<file path="src/rtl/inst_fetch_unit_if.sv">
// Shared types for the fetch path and the instruction-memory bus interface.
// The fetch unit sits on the master side of the bus; memory is the slave.

package sys;
  localparam int ADDR_W = 32;
  typedef logic [ADDR_W-1:0] addr_t;
endpackage

package core;
  localparam int INST_W = 32;
  typedef logic [INST_W-1:0] inst_t;

  typedef struct packed {
    sys::addr_t pc;
    logic       en;
  } inst_fetch_req_t;

  typedef struct packed {
    inst_t inst;
    logic  done;
  } inst_fetch_rsp_t;
endpackage

interface inst_fetch_unit_if #(
  parameter int ADDR_W = 32,
  parameter int INST_W = 32
);
  logic              mem_req_valid;
  logic              mem_req_ready;
  logic [ADDR_W-1:0] mem_req_addr;
  logic              mem_rsp_valid;
  logic [INST_W-1:0] mem_rsp_data;

  modport master (
    output mem_req_valid, mem_req_addr,
    input  mem_req_ready, mem_rsp_valid, mem_rsp_data
  );

  modport slave (
    input  mem_req_valid, mem_req_addr,
    output mem_req_ready, mem_rsp_valid, mem_rsp_data
  );
endinterface

</file>
<file path="src/rtl/inst_fetch_unit.sv">
// Single-outstanding instruction fetch unit with a one-entry line buffer.
// The buffer holds the last fetched {pc, inst} so done stays high while the
// fetch stage stalls on the same PC. Responses for a PC that is no longer
// requested (redirect or enable drop) are dropped and counted.

module inst_fetch_unit #(
  parameter int ADDR_W = 32,
  parameter int INST_W = 32,
  parameter int CNT_W  = 16
) (
  input  logic                  clk,
  input  logic                  rst_n,
  input  core::inst_fetch_req_t inst_fetch_req,
  output core::inst_fetch_rsp_t inst_fetch_rsp,
  inst_fetch_unit_if.master     bus,
  output logic [CNT_W-1:0]      stale_cnt
);

  typedef enum logic [1:0] {IDLE, REQ, WAIT} state_t;

  state_t            state;
  logic              buf_valid;
  logic [ADDR_W-1:0] buf_pc;
  logic [INST_W-1:0] buf_inst;
  logic [ADDR_W-1:0] req_addr;

  logic hit;
  logic rsp_match;

  // Full-PC compare: an unaligned PC is a distinct key from its aligned word.
  assign hit       = inst_fetch_req.en && buf_valid && (buf_pc == inst_fetch_req.pc);
  assign rsp_match = inst_fetch_req.en && (inst_fetch_req.pc == req_addr);

  // Fetch-stage response is purely a buffer lookup; zero-cycle hit latency.
  assign inst_fetch_rsp.done = hit;
  assign inst_fetch_rsp.inst = hit ? buf_inst : '0;

  // Bus request is a decode of the state register, so it stays stable until
  // the handshake; req_addr is frozen while in REQ.
  assign bus.mem_req_valid = (state == REQ);
  assign bus.mem_req_addr  = (state == REQ) ? {req_addr[ADDR_W-1:2], 2'b00} : '0;

  // Fetch FSM, line buffer and stale counter.
  always_ff @(posedge clk) begin
    if (!rst_n) begin
      state     <= IDLE;
      buf_valid <= 1'b0;
      buf_pc    <= '0;
      buf_inst  <= '0;
      req_addr  <= '0;
      stale_cnt <= '0;
    end else begin
      case (state)
        IDLE: begin
          if (inst_fetch_req.en && !hit) begin
            req_addr <= inst_fetch_req.pc;
            state    <= REQ;
          end
        end
        REQ: begin
          if (bus.mem_req_ready) state <= WAIT;
        end
        WAIT: begin
          if (bus.mem_rsp_valid) begin
            if (rsp_match) begin
              buf_valid <= 1'b1;
              buf_pc    <= req_addr;
              buf_inst  <= bus.mem_rsp_data;
              state     <= IDLE;
            end else begin
              if (stale_cnt != '1) stale_cnt <= stale_cnt + CNT_W'(1);
              if (inst_fetch_req.en) begin
                req_addr <= inst_fetch_req.pc;
                state    <= REQ;
              end else begin
                state    <= IDLE;
              end
            end
          end
        end
        default: state <= IDLE;
      endcase
    end
  end

endmodule

</file>
<file path="src/flat_wrapper.sv">
// flat-port wrapper written by rule: the top's interface ports become plain ports
module inst_fetch_unit_flat 
#(
  parameter int ADDR_W = 32,
  parameter int INST_W = 32,
  parameter int CNT_W  = 16
)
  (clk, rst_n, inst_fetch_req, inst_fetch_rsp, stale_cnt, bus_mem_req_valid, bus_mem_req_addr, bus_mem_req_ready, bus_mem_rsp_valid, bus_mem_rsp_data);
  inst_fetch_unit_if #(.ADDR_W(ADDR_W), .INST_W(INST_W)) bus_i ();
  input  logic clk;
  input  logic rst_n;
  input  core::inst_fetch_req_t inst_fetch_req;
  output core::inst_fetch_rsp_t inst_fetch_rsp;
  output logic [CNT_W-1:0] stale_cnt;
  output wire logic [$bits(bus_i.mem_req_valid)-1:0] bus_mem_req_valid;
  output wire logic [$bits(bus_i.mem_req_addr)-1:0] bus_mem_req_addr;
  input wire logic [$bits(bus_i.mem_req_ready)-1:0] bus_mem_req_ready;
  input wire logic [$bits(bus_i.mem_rsp_valid)-1:0] bus_mem_rsp_valid;
  input wire logic [$bits(bus_i.mem_rsp_data)-1:0] bus_mem_rsp_data;
  assign bus_mem_req_valid = bus_i.mem_req_valid;
  assign bus_mem_req_addr = bus_i.mem_req_addr;
  assign bus_i.mem_req_ready = bus_mem_req_ready;
  assign bus_i.mem_rsp_valid = bus_mem_rsp_valid;
  assign bus_i.mem_rsp_data = bus_mem_rsp_data;
  inst_fetch_unit #(.ADDR_W(ADDR_W), .INST_W(INST_W), .CNT_W(CNT_W)) u_core (.clk(clk), .rst_n(rst_n), .inst_fetch_req(inst_fetch_req), .inst_fetch_rsp(inst_fetch_rsp), .bus(bus_i), .stale_cnt(stale_cnt));
endmodule
</file>
<file path="config.mk">
export PLATFORM = asap7
export DESIGN_NAME = inst_fetch_unit_flat
export DESIGN_NICKNAME = d
export VERILOG_FILES = /design/src/rtl/inst_fetch_unit_if.sv /design/src/rtl/inst_fetch_unit.sv /design/src/flat_wrapper.sv
export SDC_FILE = /design/constraint.sdc
export NUM_CORES = 1
export LEC_CHECK = 0
export BUFFER_PORTS_ARGS = -buffer_cell BUFx2_ASAP7_75t_R
export CORE_AREA = 0.8 0.8 11.5 22.2
export CORNER = BC
export CTS_BUF_LIST = BUFx4_ASAP7_75t_R
export DETAILED_ROUTE_END_ITERATION = 6
export DIE_AREA = 0 0 12.3 23
export PLACE_DENSITY = 0.64
export SYNTH_ARGS = -nofsm -noshare
export SYNTH_HDL_FRONTEND = slang
export SYNTH_SLANG_ARGS = --single-unit
</file>
<file path="constraint.sdc">
# times in ps, capacitances in fF
create_clock -name clk -period 350 [get_ports clk]
set_input_delay 70 -clock clk [delete_from_list [all_inputs] [get_ports clk]]
set_output_delay 70 -clock clk [all_outputs]
set_load 10 [all_outputs]
</file>
==> flow_summary_export.csv, run 1 <==
group,metric,value,unit
outcome,status,"complete, but fails checks",
outcome,violations,"setup timing",
floorplanning,rows,79,
timing,min_period_over_period,107,%
logic_synthesis,synthAdderAreaFrac,0,%
clock_network,hold_buffers,0,
clock_network,htree_num_levels,4,
grt,grt_max_degree,66,
clock_network,cts_tree,"done",
placement,post-place-cells,974,
logic_synthesis,ys_types,32,
timing,hold_violations,0,
pwr,p_per_area,9810,nW/um^2
clock_network,clkTransAtPathRegs,15,ps
timing,report.final.slew_viol_count,0,
timing,layout_setup_ws,-23.9,ps
pwr,power,1.06,mW
floorplanning,design.portCount,151,
logic_synthesis,yosysSeqAreaShare,37.8,%
critical_path,crit_type,"reg2out",
pwr,p_leak,71.3,nW
placement,placed_cell_area,103,sq um
routing,m3WireLength,994,um
logic_synthesis,synth_comb_area_leader,"simple AND/OR/NAND/NOR gates",
logic_synthesis,synth_cells,685,
placement,port-buffer-count,148,
critical_path,cp_data_arrival_time,304,ps
floorplanning,core-area,227,sq um
layout,layout_commonest_cell,"BUFx2",
grt,first_global_vias,6464,
floorplanning,die_y,23,um
clock_network,cts.sinks,115,
logic_synthesis,yosys.area.top_type_share,37.8,%
critical_path,critPathLaunchType,"flop",
timing,fin_skew,4.87,ps
routing,drc_errors,0,
routing,first_pass_iters,5,
layout,layout.nets,908,
logic_synthesis,synth_compound_area_share,19.8,%
timing,final-setup-viol-count,33,
layout,area_growth,22.0,%
timing,timing.fmax,2670,MHz
layout,multi_input_area,47.7,sq um
clock_network,cts-root-buf,"BUFx4",
routing,drt_wl_total,2130,um
logic_synthesis,synth_xor_area_share,5.38,%
logic_synthesis,synth-seq-cells,115,
logic_synthesis,synth_area,88.6,sq um
grt,grt_usage,9.24,%
layout,stdcell_area,108,sq um
floorplanning,fp.dieW,12.3,um
layout,antenna_cells,0,
routing,drt_iter0_markers,202,
floorplanning,dieArea,283,sq um
layout,layout.cells.most_common_list,"BUFx2, DFFHQNx1, NAND2x1, OA211x2, INVx1",
clock_network,cts_buffers,17,
routing,via_per_inst,6.81,
flow_run,cap_violations,0,
clock_network,cts_buffer_depth,2,
grt,grt_pass1_wl,3310,um
placement,dpl.hpwl,1590,um
pwr,ir_drop,4.35,mV
grt,overflow,0,
critical_path,cp-end-kind,"output port",
layout,regArea,33.5,sq um
timing,worstMarginPinSlew,134,ps
logic_synthesis,ys_warn_count,1,
timing,holdWs,34.7,ps
layout,fin_util,47.7,%
timing,rsz0062_at_grt,"true",
logic_synthesis,yosysTopAreaCell,"DFFHQNx1",
timing,layout_min_cycle_time,374,ps
logic_synthesis,synth.area.top_cells,"DFFHQNx1, OA211x2, NAND2x1",
routing,vias,6869,
routing,postRouteAntennaNets,0,
clock_network,clock_latency,56,ps
layout,layout.cells.non_filler,1009,
worst_hold_path,hp-class,"in2reg",
floorplanning,initial_utilization,39.1,%
layout,drive_gt1_share,42.9,%
logic_synthesis,synth-simple-area-share,28.4,%
routing,wl_m2,862,um
critical_path,worstPathRequired,280,ps
logic_synthesis,avgSynthCellArea,0.129,sq um
layout,fillers,1177,
routing,wl_per_cell,2.11,um
timing,relSlewSlack,58.3,%
placement,dp_slack,-23.3,ps
routing,route.m4.wl,211,um
placement,place_congestion,0.639,
timing,tns,-675,ps
critical_path,cp_max_fo,12,
layout make-up:
cell class / instances / share of cell area [%]
Multi-Input combinational cell: 456 / 44.1
Timing Repair Buffer: 181 / 15.3
Sequential cell: 115 / 31.0
Clock inverter: 10 / 0.539
Tie cell: 2 / 0.0809
Tap cell: 158 / 4.26
Inverter: 66 / 2.67
Clock buffer: 21 / 1.98
worst max-delay path, cell delays in order, from the launching register on:
cell	delay, ps
DFFHQNx1	42
XNOR2x2	29
OR4x1	26
OR5x1	25
OR5x1	27
OR4x2	38
BUFx6f	23
NOR2x1	12
BUFx6f	18
timing repair:
| action | 4_1_cts | 5_1_grt |
|---|---|---|
| gates cloned | 1 | 0 |
| gates resized for setup | 98 | 1 |
| pin swaps | 1 | 1 |
| setup endpoints to repair | 33 | 33 |
| setup buffers | 2 | 1 |
| hold endpoints to repair | 0 | 0 |
cells in the mapped netlist (all sizes together):
master,number
OR5,8
OR2,5
DFFHQN,115
XNOR2,29
AO21,17
AND4,2
OAI21,2
AOI21,4
NOR2,58
OR4,29
AND5,1
OR3,10
BUF,47
AOI221,1
AO221,8
NAND3,1
AND2,16
TIELO,1
AOI22,1
OA222,1
NAND2,103
OAI22,4
OA211,100
INV,66
AO22,9
OA21,2
AND3,45
per-layer routing:
| layer | GRT usage [%] | share of wire, % |
|---|---|---|
| M2 | 21.6 | 40 |
| M3 | 17.4 | 47 |
| M4 | 3.35 | 9.9 |
| M5 | 3.19 | 3.0 |
| M6 | 0 | 0 |
| M7 | 0 | 0 |
registers in the layout, indices dropped and copies added (netlist names):
signal / cells
u_core.req_addr: 32
u_core.buf_inst: 32
u_core.buf_pc: 32
u_core.state: 2
u_core.buf_valid: 1
u_core.stale_cnt: 16
power by group:
part	total, mW	internal, mW	switching (mW)
Clock	0.336	0.150	0.186
Combinational	0.189	0.0845	0.104
Sequential	0.537	0.516	0.0206
path summary, 6_finish.rpt:
path	from	endpoint	slack, ps	cells after the start
worst max-delay path	u_core.buf_pc[14]	inst_fetch_rsp[18]	-24	8
worst min register to register	u_core.stale_cnt[15]	u_core.stale_cnt[15]	39	1
worst min-delay path	bus_mem_rsp_data[19]	u_core.buf_inst[19]	35	2
worst max register to register	u_core.req_addr[10]	u_core.buf_inst[22]	55	9
logic make-up (layout without fill, tap and decap cells):
group / after synthesis / count (layout)
other cells: 1 / 2
xor+xnor: 29 / 29
buf+inv: 113 / 278
simple gates: 278 / 278
flops: 115 / 115
compound gates: 149 / 149
(Power assumes the default switching activity.)
==> inputs of run 2 (changes only) <==
--- a/config.mk
+++ b/config.mk
@@ -11,7 +11,7 @@
 export CTS_BUF_LIST = BUFx4_ASAP7_75t_R
 export DETAILED_ROUTE_END_ITERATION = 6
 export DIE_AREA = 0 0 12.3 23
-export PLACE_DENSITY = 0.64
+export PLACE_DENSITY = 0.66
 export SYNTH_ARGS = -nofsm -noshare
 export SYNTH_HDL_FRONTEND = slang
 export SYNTH_SLANG_ARGS = --single-unit
==> constraint.sdc (replaced) <==
# times in ps, capacitances in fF
create_clock -name clk -period 340 [get_ports clk]
set_input_delay 68 -clock clk [delete_from_list [all_inputs] [get_ports clk]]
set_output_delay 68 -clock clk [all_outputs]
set_load 10 [all_outputs]
==> flow_summary_export.csv, run 2 (synthesis gave the netlist of run 1 again) <==
group,metric,value,unit
outcome,status,"complete, but fails checks",
outcome,violations,"setup timing",
placement,post-place-cells,978,
timing,final-setup-viol-count,33,
critical_path,path_cells,"XNOR2x2 -> OR4x1 -> OR5x1 -> OR5x1 -> OR4x2 -> BUFx6f -> NOR2x2 -> BUFx6f",
critical_path,crit_slowest_cell,"OR4x2",
clock_network,hold_buffers,0,
timing,holdWs,32.2,ps
timing,hold_violations,0,
clock_network,cts_tree,"done",
pwr,p_per_area,9830,nW/um^2
critical_path,cp_data_arrival_time,311,ps
flow_run,cap_violations,0,
critical_path,critPathLaunchType,"flop",
routing,drc_errors,0,
floorplanning,rows,79,
grt,grt_usage,9.31,%
routing,postRouteAntennaNets,0,
critical_path,crit_type,"reg2out",
clock_network,cts.sinks,115,
clock_network,cts_buffers,17,
timing,layout_setup_ws,-39.0,ps
routing,wl_per_cell,2.10,um
grt,grt_pass1_wl,3320,um
routing,drt_iter0_markers,124,
routing,via_per_inst,6.76,
layout,layout.cells.most_common_list,"BUFx2, DFFHQNx1, NAND2x1, OA211x2, INVx1",
grt,first_global_vias,6488,
placement,port-buffer-count,148,
clock_network,cts-root-buf,"BUFx4",
timing,relSlewSlack,63.7,%
layout,antenna_cells,0,
critical_path,cp-end-kind,"output port",
critical_path,worstPathRequired,272,ps
placement,place_congestion,0.632,
floorplanning,initial_utilization,39.1,%
critical_path,cp_top_family,"simple AND/OR/NAND/NOR gates",
timing,rsz0062_at_grt,"true",
placement,dpl.hpwl,1620,um
routing,first_pass_iters,4,
grt,overflow,0,
timing,fin_skew,3.77,ps
timing,worstMarginPinSlew,116,ps
grt,grt_max_degree,54,
floorplanning,fp.dieW,12.3,um
floorplanning,core-area,227,sq um
layout,drive_gt1_share,46.6,%
clock_network,htree_num_levels,4,
layout,layout.cells.non_filler,1015,
timing,report.final.slew_viol_count,0,
worst_hold_path,hp-class,"in2reg",
floorplanning,dieArea,283,sq um
timing,min_period_over_period,111,%
clock_network,cts_buffer_depth,2,
routing,vias,6863,
pwr,ir_drop,4.79,mV
layout,layout.nets,914,
timing,timing.fmax,2640,MHz
layout,area_growth,25.2,%
placement,dp_slack,-32.0,ps
critical_path,cp_max_fo,6,
layout,top_regs,"u_core.buf_inst: 32 flops, u_core.buf_pc: 32 flops, u_core.req_addr: 32 flops",
floorplanning,die_y,23,um
critical_path,cpPeakStageDelay,46,ps
floorplanning,design.portCount,151,
clock_network,clock_latency,55,ps
timing,layout_min_cycle_time,379,ps
pwr,p_leak,74.3,nW
routing,drt_wl_total,2130,um
critical_path,crit_buf_inv,2,
clock_network,clkTransAtPathRegs,15,ps
layout,stdcell_area,111,sq um
placement,placed_cell_area,105,sq um
run 2: final timing paths:
check	from	end	slack, ps	cells after the start
max reg2reg	u_core.req_addr[10]	u_core.buf_pc[6]	47	8
max	u_core.buf_pc[14]	inst_fetch_rsp[20]	-39	8
min reg2reg	u_core.stale_cnt[15]	u_core.stale_cnt[15]	39	1
min	bus_mem_rsp_data[18]	u_core.buf_inst[18]	32	2
run 2: metrics by stage:
| step | total power, mW | TNS [ps] | util, % |
|---|---|---|---|
| after CTS | 1.10 | -1279 | 48.9 |
| final | 1.09 | -1182 | 48.9 |
| after global placement | 0.762 | -976 | 46.1 |
| after global routing | 1.12 | -1622 | 48.9 |
| after detailed placement | 0.763 | -1019 | 46.1 |
| after floorplan | 0.709 | -26.4 | - |
run 2: metal layers:
layer  up-vias  part of all wire (%)  routed length, um  track usage, %
M1        2687                     -                  -               -
M2        3673                    39                830            21.4
M3         437                    47               1000            17.6
M4          66                    11                236            3.82
M5           0                   2.9                 62            3.10
M6           0                     0                  0               0
M7           -                     0                  0               0
run 2: cell type report:
class | instances | area, sq um
multi-input combinational | 456 | 49.3
fill | 1149 | 116
clock buffer | 21 | 2.14
clock inverter | 10 | 0.598
sequential | 115 | 33.5
tap | 158 | 4.61
inverter | 66 | 2.93
tie | 2 | 0.0875
timing repair buffer | 187 | 17.8
run 2: power by group:
group          internal (mW)  leakage (nW)  switching [mW]
combinational         0.0873          53.5           0.108
sequential             0.531          18.8          0.0201
clock                  0.155          1.94           0.189
total                  0.774          74.3           0.318
run 2: what timing repair did:
item                       in CTS  in global routing
gates cloned                    2                  0
setup buffers                   4                  0
setup endpoints to repair      33                 33
resized for setup             113                  2
pin swaps                       9                  0
==> inputs of run 3 (changes only) <==
--- a/config.mk
+++ b/config.mk
@@ -6,11 +6,11 @@
 export NUM_CORES = 1
 export LEC_CHECK = 0
 export BUFFER_PORTS_ARGS = -buffer_cell BUFx2_ASAP7_75t_R
-export CORE_AREA = 0.8 0.8 11.5 22.2
+export CORE_AREA = 0.8 0.8 17.6 14.5
 export CORNER = BC
 export CTS_BUF_LIST = BUFx4_ASAP7_75t_R
 export DETAILED_ROUTE_END_ITERATION = 6
-export DIE_AREA = 0 0 12.3 23
+export DIE_AREA = 0 0 18.4 15.3
 export PLACE_DENSITY = 0.66
 export SYNTH_ARGS = -nofsm -noshare
 export SYNTH_HDL_FRONTEND = slang
==> flow_summary_export.csv, run 3 (synthesis gave the netlist of run 1 again) <==
group,metric,value,unit
layout,layout.nets,920,
layout,stdcell_area,110,sq um
floorplanning,design.portCount,151,
layout,drive_gt1_share,46.9,%
grt,first_global_vias,6366,
grt,grt_max_degree,63,
critical_path,critPathLaunchType,"flop",
clock_network,clock_latency,54,ps
grt,m2_usage,23.7,%
critical_path,crit_type,"reg2out",
timing,fin_skew,3.98,ps
timing,layout_min_cycle_time,383,ps
routing,wl_per_cell,2.21,um
clock_network,cts_buffer_depth,2,
clock_network,cts_tree,"done",
critical_path,cp_data_arrival_time,315,ps
outcome,violations,"setup timing",
critical_path,r2r_start,"u_core.req_addr[29]",
clock_network,hold_buffers,0,
grt,grt_use_m3,15.7,%
worst_hold_path,hp-class,"in2reg",
outcome,status,"complete, but fails checks",
timing,holdWs,32.4,ps
routing,drc_errors,0,
layout,layout.cells.non_filler,963,
timing,relSlewSlack,60.3,%
clock_network,clkTransAtPathRegs,16,ps
floorplanning,initial_utilization,39.2,%
pwr,p_leak,74.3,nW
layout,fillers,1162,
routing,vias,6982,
timing,timing.fmax,2610,MHz
pwr,power,1.10,mW
floorplanning,dieArea,282,sq um
routing,drt_iter0_markers,249,
worst_hold_path,hold_depth,2,
clock_network,cts-root-buf,"BUFx4",
pwr,ir_drop,2.42,mV
layout,top_regs,"u_core.buf_inst: 32 flops, u_core.buf_pc: 32 flops, u_core.req_addr: 32 flops",
placement,port-buffer-count,148,
grt,grt_pass1_wl,3310,um
placement,dp_slack,-31.7,ps
placement,dpl.hpwl,1630,um
floorplanning,rows,50,
timing,layout_setup_ws,-42.5,ps
worst_hold_path,min_to,"u_core.buf_inst[17]",
critical_path,cp_max_fo,7,
floorplanning,die_y,15.3,um
critical_path,crit_slowest_cell,"OR4x2",
critical_path,worstPathRequired,272,ps
layout,area_growth,23.8,%
grt,overflow,0,
grt,grt_busiest_layer,"M2",
placement,post-place-cells,925,
layout,fin_util,48.6,%
routing,postRouteAntennaNets,0,
routing,via_per_inst,7.25,
grt,grt_usage,9.38,%
routing,drt_wl_total,2130,um
critical_path,cpPeakStageDelay,45,ps
layout,antenna_cells,0,
critical_path,r2r_slack,46,ps
worst_hold_path,min_from,"bus_mem_rsp_data[17]",
floorplanning,core-area,226,sq um
timing,worstMarginPinSlew,127,ps
clock_network,htree_num_levels,4,
timing,rsz0062_at_grt,"true",
timing,final-setup-viol-count,33,
grt,grt_use_m4,4.33,%
critical_path,path_cells,"XNOR2x2 -> OR4x1 -> OR5x1 -> OR5x1 -> OR4x2 -> BUFx6f -> NOR2x2 -> BUFx6f",
critical_path,cp-end-kind,"output port",
clock_network,cts.sinks,115,
critical_path,r2r-end,"u_core.buf_inst[28]",
timing,hold_violations,0,
pwr,p_per_area,10100,nW/um^2
critical_path,ff2ff_path_depth,9,
floorplanning,fp.dieW,18.4,um
routing,first_pass_iters,4,
timing,tns,-1270,ps
layout,layout.cells.most_common_list,"BUFx2, DFFHQNx1, NAND2x1, OA211x2, INVx1",
flow_run,cap_violations,0,
placement,place_congestion,0.570,
timing,min_period_over_period,113,%
timing,report.final.slew_viol_count,0,
placement,placed_cell_area,103,sq um
clock_network,cts_buffers,17,
[run 3: cell count changes in the layout (fill, tap and decap cells not counted), sizes merged]
cell	change
BUF	+4
INV	+2
[run 3: timing repair]
item | in CTS | in global routing
pin swaps | 10 | 3
cloned | 2 | 0
setup endpoints to repair | 33 | 33
setup buffers | 5 | 0
gates resized for setup | 112 | 0
[run 3: where the power goes]
group	switching, mW	leakage (nW)	internal (mW)	total, mW
clock	0.208	2.02	0.148	0.356
sequential	0.0207	18.8	0.530	0.551
combinational	0.108	53.4	0.0893	0.198
total	0.337	74.3	0.768	1.10
[run 3: layout make-up]
cell class	instances	area (sq um)	area share (%)
tie cells	2	0.0875	0.0797
inverters	66	2.92	2.66
flip-flops and latches	115	33.5	30.5
clock inverters	12	0.860	0.784
clock buffers	19	1.94	1.77
well taps	100	2.92	2.66
multi-input cells	456	49.3	44.9
repair buffers	193	18.2	16.6
[run 3: worst max path at each step]
stage,startpoint,to,cells after the start
2_1_floorplan,inst_fetch_req[15],inst_fetch_rsp[0],9
5_1_grt,u_core.buf_pc[17],inst_fetch_rsp[27],9
3_5_place_dp,inst_fetch_req[15],inst_fetch_rsp[19],9
6_report,u_core.buf_pc[14],inst_fetch_rsp[27],8
4_1_cts,u_core.buf_pc[14],inst_fetch_rsp[15],8
3_3_place_gp,inst_fetch_req[15],inst_fetch_rsp[17],9
[run 3: critical path, delay by kind of cell, from the launching register on]
kind                      cells  cell delay, ps
buffers and inverters         2              43
DFF                           1              42
and+or+nand+nor               5             133
xor gates and xnor gates      1              31
[run 3: layer usage]
layer	routed length, um	part of all wire [%]
M6	0	0
M3	877	41
M7	0	0
M2	937	44
M4	253	12
M5	64	3.0
